$ cat src/rtl/tlc_pkg.sv
// Shared definitions for the traffic-light lamp-bus safety monitor.
// Lamp encodings, tracked phases, fault codes and phase helper functions.
package tlc_pkg;

    localparam logic [1:0] GREEN   = 2'b11;
    localparam logic [1:0] YELLOW  = 2'b10;
    localparam logic [1:0] RED     = 2'b00;
    localparam logic [1:0] ILLEGAL = 2'b01;

    typedef enum logic [2:0] {
        P_SYNC        = 3'd0,
        P_ALLRED_A    = 3'd1,
        P_HWY_GREEN   = 3'd2,
        P_HWY_YELLOW  = 3'd3,
        P_ALLRED_B    = 3'd4,
        P_FARM_GREEN  = 3'd5,
        P_FARM_YELLOW = 3'd6,
        P_FAULT       = 3'd7
    } phase_t;

    typedef enum logic [2:0] {
        F_NONE     = 3'd0,
        F_CONFLICT = 3'd1,
        F_ILLEGAL  = 3'd2,
        F_SEQUENCE = 3'd3,
        F_SHORT    = 3'd4,
        F_STUCK    = 3'd5
    } fault_t;

    // Lamp pair {highway, farm} that a phase expects on the buses.
    function automatic logic [3:0] phase_pair(input phase_t p);
        logic [3:0] r;
        case (p)
            P_HWY_GREEN:   r = {GREEN, RED};
            P_HWY_YELLOW:  r = {YELLOW, RED};
            P_FARM_GREEN:  r = {RED, GREEN};
            P_FARM_YELLOW: r = {RED, YELLOW};
            default:       r = {RED, RED};
        endcase
        return r;
    endfunction

    // Only legal next phase of the normal cycle.
    function automatic phase_t phase_succ(input phase_t p);
        phase_t r;
        case (p)
            P_ALLRED_A:    r = P_HWY_GREEN;
            P_HWY_GREEN:   r = P_HWY_YELLOW;
            P_HWY_YELLOW:  r = P_ALLRED_B;
            P_ALLRED_B:    r = P_FARM_GREEN;
            P_FARM_GREEN:  r = P_FARM_YELLOW;
            P_FARM_YELLOW: r = P_ALLRED_A;
            default:       r = p;
        endcase
        return r;
    endfunction

endpackage

$ cat src/rtl/tlc_sec_timer.sv
// Seconds counter: prescaler of TICKS_1S cycles feeding a saturating counter.
// Ports: i_clk, i_rst_n (async low), i_clr (sync clear), i_freeze (hold), o_sec.
module tlc_sec_timer #(
    parameter int TICKS_1S = 50000000,
    parameter int WIDTH    = 8
) (
    input  logic             i_clk,
    input  logic             i_rst_n,
    input  logic             i_clr,
    input  logic             i_freeze,
    output logic [WIDTH-1:0] o_sec
);

    localparam int PW = (TICKS_1S > 1) ? $clog2(TICKS_1S) : 1;

    logic [PW-1:0]    r_presc;
    logic [WIDTH-1:0] r_sec;
    logic             w_wrap;

    assign w_wrap = (r_presc == PW'(TICKS_1S - 1));
    assign o_sec  = r_sec;

    // Clear wins over freeze so a clear on fault entry yields zero.
    always_ff @(posedge i_clk or negedge i_rst_n) begin
        if (!i_rst_n) begin
            r_presc <= '0;
            r_sec   <= '0;
        end else if (i_clr) begin
            r_presc <= '0;
            r_sec   <= '0;
        end else if (!i_freeze) begin
            r_presc <= w_wrap ? '0 : r_presc + 1'b1;
            if (w_wrap && (r_sec != {WIDTH{1'b1}})) begin
                r_sec <= r_sec + 1'b1;
            end
        end
    end

endmodule

$ cat src/rtl/tlc_signal_monitor.sv
// Safety monitor for the lamp-drive buses: phase tracking, dwell timing, sticky fault.
// Ports: Clk, Rst (async low), highwaySignal, farmSignal, clrFault -> fault, faultCode, phase, dwellSec.
module tlc_signal_monitor
    import tlc_pkg::*;
#(
    parameter int TICKS_1S         = 50000000,
    parameter int MIN_HWY_GREEN_S  = 30,
    parameter int MIN_FARM_GREEN_S = 15,
    parameter int MIN_YELLOW_S     = 3,
    parameter int MIN_ALLRED_S     = 1,
    parameter int MAX_DWELL_S      = 60
) (
    input  logic       Clk,
    input  logic       Rst,
    input  logic [1:0] highwaySignal,
    input  logic [1:0] farmSignal,
    input  logic       clrFault,
    output logic       fault,
    output logic [2:0] faultCode,
    output logic [2:0] phase,
    output logic [7:0] dwellSec
);

    logic [1:0] r_hw_q;
    logic [1:0] r_farm_q;
    phase_t     r_phase;
    logic       r_fault;
    logic [2:0] r_code;

    phase_t     w_phase_nxt;
    phase_t     w_eff;
    fault_t     w_det;
    logic       w_fault_nxt;
    logic [2:0] w_code_nxt;
    logic       w_clr;
    logic [3:0] w_pair;
    logic [7:0] w_sec;
    logic [7:0] w_dwell;
    logic       w_tmr_clr;
    logic       w_tmr_freeze;

    function automatic logic [7:0] min_dwell(input phase_t p);
        logic [7:0] r;
        case (p)
            P_HWY_GREEN:   r = 8'(MIN_HWY_GREEN_S);
            P_FARM_GREEN:  r = 8'(MIN_FARM_GREEN_S);
            P_HWY_YELLOW,
            P_FARM_YELLOW: r = 8'(MIN_YELLOW_S);
            P_ALLRED_A,
            P_ALLRED_B:    r = 8'(MIN_ALLRED_S);
            default:       r = 8'd0;
        endcase
        return r;
    endfunction

    always_ff @(posedge Clk or negedge Rst) begin
        if (!Rst) begin
            r_hw_q   <= RED;
            r_farm_q <= RED;
        end else begin
            r_hw_q   <= highwaySignal;
            r_farm_q <= farmSignal;
        end
    end

    always_ff @(posedge Clk or negedge Rst) begin
        if (!Rst) begin
            r_phase <= P_SYNC;
            r_fault <= 1'b0;
            r_code  <= F_NONE;
        end else begin
            r_phase <= w_phase_nxt;
            r_fault <= w_fault_nxt;
            r_code  <= w_code_nxt;
        end
    end

    // A clear is applied first: checks then run as if already in SYNC
    // with zero dwell, so a fault present during the clear relatches.
    assign w_clr   = (r_phase == P_FAULT) && clrFault;
    assign w_pair  = {r_hw_q, r_farm_q};
    assign w_dwell = w_clr ? 8'd0 : w_sec;

    always_comb begin
        w_phase_nxt = r_phase;
        w_fault_nxt = r_fault;
        w_code_nxt  = r_code;
        w_det       = F_NONE;
        w_eff       = w_clr ? P_SYNC : r_phase;
        if (w_clr) begin
            w_phase_nxt = P_SYNC;
            w_fault_nxt = 1'b0;
            w_code_nxt  = F_NONE;
        end
        if (w_eff != P_FAULT) begin
            if ((r_hw_q != RED) && (r_farm_q != RED)) begin
                w_det = F_CONFLICT;
            end else if ((r_hw_q == ILLEGAL) || (r_farm_q == ILLEGAL)) begin
                w_det = F_ILLEGAL;
            end else if (w_eff == P_SYNC) begin
                if (w_pair == phase_pair(P_HWY_GREEN)) begin
                    w_phase_nxt = P_HWY_GREEN;
                end else if (w_pair == phase_pair(P_FARM_GREEN)) begin
                    w_phase_nxt = P_FARM_GREEN;
                end
            end else if (w_pair == phase_pair(w_eff)) begin
                if (w_dwell >= 8'(MAX_DWELL_S)) begin
                    w_det = F_STUCK;
                end
            end else if (w_pair != phase_pair(phase_succ(w_eff))) begin
                w_det = F_SEQUENCE;
            end else if (w_dwell < min_dwell(w_eff)) begin
                w_det = F_SHORT;
            end else if (w_dwell >= 8'(MAX_DWELL_S)) begin
                w_det = F_STUCK;
            end else begin
                w_phase_nxt = phase_succ(w_eff);
            end
            if (w_det != F_NONE) begin
                w_phase_nxt = P_FAULT;
                w_fault_nxt = 1'b1;
                w_code_nxt  = w_det;
            end
        end
    end

    // Dwell restarts on every real phase change and freezes once faulted.
    assign w_tmr_freeze = (w_phase_nxt == P_FAULT);
    assign w_tmr_clr    = w_clr ||
                          ((w_phase_nxt != r_phase) && !w_tmr_freeze);

    tlc_sec_timer #(
        .TICKS_1S (TICKS_1S),
        .WIDTH    (8)
    ) u_timer (
        .i_clk    (Clk),
        .i_rst_n  (Rst),
        .i_clr    (w_tmr_clr),
        .i_freeze (w_tmr_freeze),
        .o_sec    (w_sec)
    );

    assign fault     = r_fault;
    assign faultCode = r_code;
    assign phase     = r_phase;
    assign dwellSec  = w_sec;

endmodule

$ cat config.mk
export PLATFORM = ihp-sg13g2
export DESIGN_NAME = tlc_signal_monitor
export DESIGN_NICKNAME = d
export VERILOG_FILES = /design/src/rtl/tlc_pkg.sv /design/src/rtl/tlc_sec_timer.sv /design/src/rtl/tlc_signal_monitor.sv
export SDC_FILE = /design/constraint.sdc
export NUM_CORES = 1
export LEC_CHECK = 0
export BUFFER_PORTS_ARGS = -buffer_cell sg13g2_buf_2
export CORE_MARGIN = 30
export CORE_UTILIZATION = 45
export DETAILED_ROUTE_END_ITERATION = 10
export GPL_TIMING_DRIVEN = 0
export PLACE_DENSITY = 0.65
export SETUP_SLACK_MARGIN = 0.1
export SLEW_MARGIN = 20
export SYNTH_ARGS = -nofsm -noshare
export SYNTH_HDL_FRONTEND = slang
export SYNTH_SLANG_ARGS = --single-unit
$ cat constraint.sdc
create_clock -name Clk -period 4.35 [get_ports Clk]
set_input_delay 0.435 -clock Clk [delete_from_list [all_inputs] [get_ports Clk]]
set_output_delay 0.435 -clock Clk [all_outputs]
set_load 0.01 [all_outputs]
==> flow_summary.yaml <==
clock_network:
  cts_setup_buffers: 0
  clockBufferDepth: 2
  clk_latency_ns: 0.23
  cts_root_buffer: "buf_4"
  ctsResizeCount: 0
  numCtsBuffers: 9
  clkTransAtPathRegs_ns: 0.05
  cts_tree: "built"
  clock_sinks: 45
  hold_buffers: 0
  htree_levels: 3
place:
  port_buffers: 21
  dp_slack_ns: 1.46
  placed_cell_area_mm2: 0.00590
  dp_hpwl_um: 8930
  place.gp.congestion: 0.479
finish:
  drive_above_1_share_pct: 11.5
  design_area_mm2: 0.00605
  num_antenna_cells: 0
  areaGrowthSynthToFinish_pct: 10.1
  nets: 458
route:
  viasPerCell: 6.81
  drt_iter0_drc: 257
  antenna_left: 0
  num_vias: 3076
  drt_pass1_iterations: 4
  drc: 0
  wl_um: 11500
  routedWlPerCell_um: 25.5
floorplan:
  die_x_um: 171
  dieArea_mm2: 0.0291
  rows: 29
  io_pins: 22
  core_area_mm2: 0.0120
  taps: 0
  initial_core_util_pct: 45.6
  die_h_um: 171
global_route:
  grt.overflow.total: 0
  grt_pass1_vias: 2949
  grt_pass1_wl_um: 18800
  grt_use_total_pct: 5.58
  antenna_found_initial: 0
  grt_max_degree: 9
logic_synthesis:
  syn_nets: 396
  synth.distinct_cells: 30
  synth_ff_type: "dfrbpq_1"
  syn_area_per_cell_um2: 14.1
  ys_ff_latch: 45
  synth.area.top_cells: "dfrbpq_1 40%, o21ai_1 7.3%, a21o_1 6.2%"
  netlist_instances: 389
  ys_warn_count: 1
  yosysMostFrequentCell: "dfrbpq_1"
  yosysTopAreaCell: "dfrbpq_1"
  seq_area_frac_synth_pct: 40.1
  synth_commonest_cells: "45 x dfrbpq_1, 44 x o21ai_1, 36 x nand2_1, 29 x nand3_1, 28 x a21oi_1"
  syn_area_mm2: 0.00550
  synth_top_area_share_pct: 40.1
setup_path:
  crit_top_cell: "buf_1"
  path_class: "flop to flop"
  crit_buf_inv: 8
  crit_family: "buffers and inverters"
  cp.required_ns: 4.45
  crit_fanout: 8
  setup.worst_path.start_class: "flop"
  cpMaxStageDelayCell: "a221oi_1"
  worstSetupEndpointType: "flop"
  arrival_ns: 2.91
  crit_path_cell_trace: "buf_2 -> buf_1 -> buf_2 -> buf_1 -> nand4_1 -> o21ai_1 -> a21o_1 -> a21oi_1 -> a221oi_1 -> nor2_1 -> a221oi_1 -> buf_2 -> buf_1 -> buf_8 -> buf_1 -> nand4_1 -> o21ai_1"
  critPathMaxStageDelay_ns: 0.26
  r2r_slack_ns: 1.54
sta:
  setup_slack_ns: 1.54
  fin_crit_ns: 2.81
  drv_fanout: 0
  fin_skew_ns: 0.00515
  hold_viol: 0
  relSlewSlack_pct: 87.7
  finalSetupTns_ns: 0
  worst_slew_pin_slew_ns: 0.310
  drv_slew: 0
  setup_viol: 0
  fin_crit_sh_pct: 64.6
  rsz0062_at_grt: "false"
  fmaxAchievable_mhz: 356
min_path:
  hold_class: "input pin to flop"
run_status:
  status: "complete, no violations"
job:
  maxCapViolations: 0
power_and_ir_drop:
  power.density_mw_per_mm2: 159
  leakage_nw: 395
  ir_drop_mv: 1.74
  p_total_mw: 0.964
## layout make-up
cell class	count	area [µm²]
multi-input combinational	298	2880
timing repair buffer	51	408
buffer	24	285
fill	736	6000
clock buffer	9	131
sequential	45	2200
inverter	22	122
clock inverter	3	16.3
## power breakdown
part | internal [mW] | switching [mW]
registers | 0.578 | 0.0116
logic | 0.0732 | 0.122
clock network | 0.0784 | 0.100
## path summary, 6_finish.rpt
check / startpoint / end / cells after the start
min reg2reg: faultCode[2]$_DFF_PN0_ / faultCode[2]$_DFF_PN0_ / 2
min in group asynchronous: Rst / u_timer.o_sec[6]$_DFFE_PN0P_ / 2
max reg2reg: phase[1]$_DFF_PN0_ / u_timer.r_presc[16]$_DFFE_PN0P_ / 17
max in group asynchronous: Rst / u_timer.o_sec[4]$_DFFE_PN0P_ / 4
min: highwaySignal[0] / r_hw_q[0]$_DFF_PN0_ / 1
max: phase[1]$_DFF_PN0_ / u_timer.r_presc[16]$_DFFE_PN0P_ / 17
## layer usage
metal   part of all wire, %  wire (µm)  global-route usage [%]  vias to the layer above
Metal2                   51       5880                    14.2                     1399
Metal3                   44       5050                    8.72                      115
Metal1                    -          -                       -                     1557
Metal4                  4.9        564                       0                        5
Metal5                 0.41         47                       0                        -
## kinds of logic after synthesis
family          after synthesis  share of synthesized area (%)
mux                           1                          0.330
flops                        45                           40.1
compound gates              122                           23.3
buf+inv                      46                           7.40
xor+xnor                      1                          0.264
simple gates                174                           28.6
## registers in the layout (all words and copies together) (netlist names)
name	cells
phase	3
faultCode	3
fault	1
u_timer.r_presc	26
r_farm_q	2
u_timer.o_sec	8
r_hw_q	2
## per-stage QoR
step | hold slack (ns) | utilization, % | std cells
2_1_floorplan | 0.282 | - | 389
3_3_place_gp | 0.280 | 47.2 | 410
3_5_place_dp | 0.285 | 49.0 | 440
4_1_cts | 0.269 | 50.2 | 452
5_1_grt | 0.253 | 50.2 | 452
6_report | 0.290 | 50.2 | 452
## cell usage in the layout (no fill, tap or decap), types with 2 or more instances in the layout
cell       n
dfrbpq_1  45
o21ai_1   44
nand2_1   36
buf_1     36
buf_2     33
nand3_1   29
a21oi_1   28
a21o_1    27
inv_1     24
nor2_1    23
or2_1     14
a22oi_1   13
nor4_1    12
and2_1    10
nand2b_1  10
nand4_1   10
buf_4     10
nor3_1     9
a221oi_1   8
and3_1     6
nor2b_1    6
buf_8      5
nand3b_1   4
and4_1     2
a21oi_2    2
or3_1      2
Power figures use the tool's default switching activity.
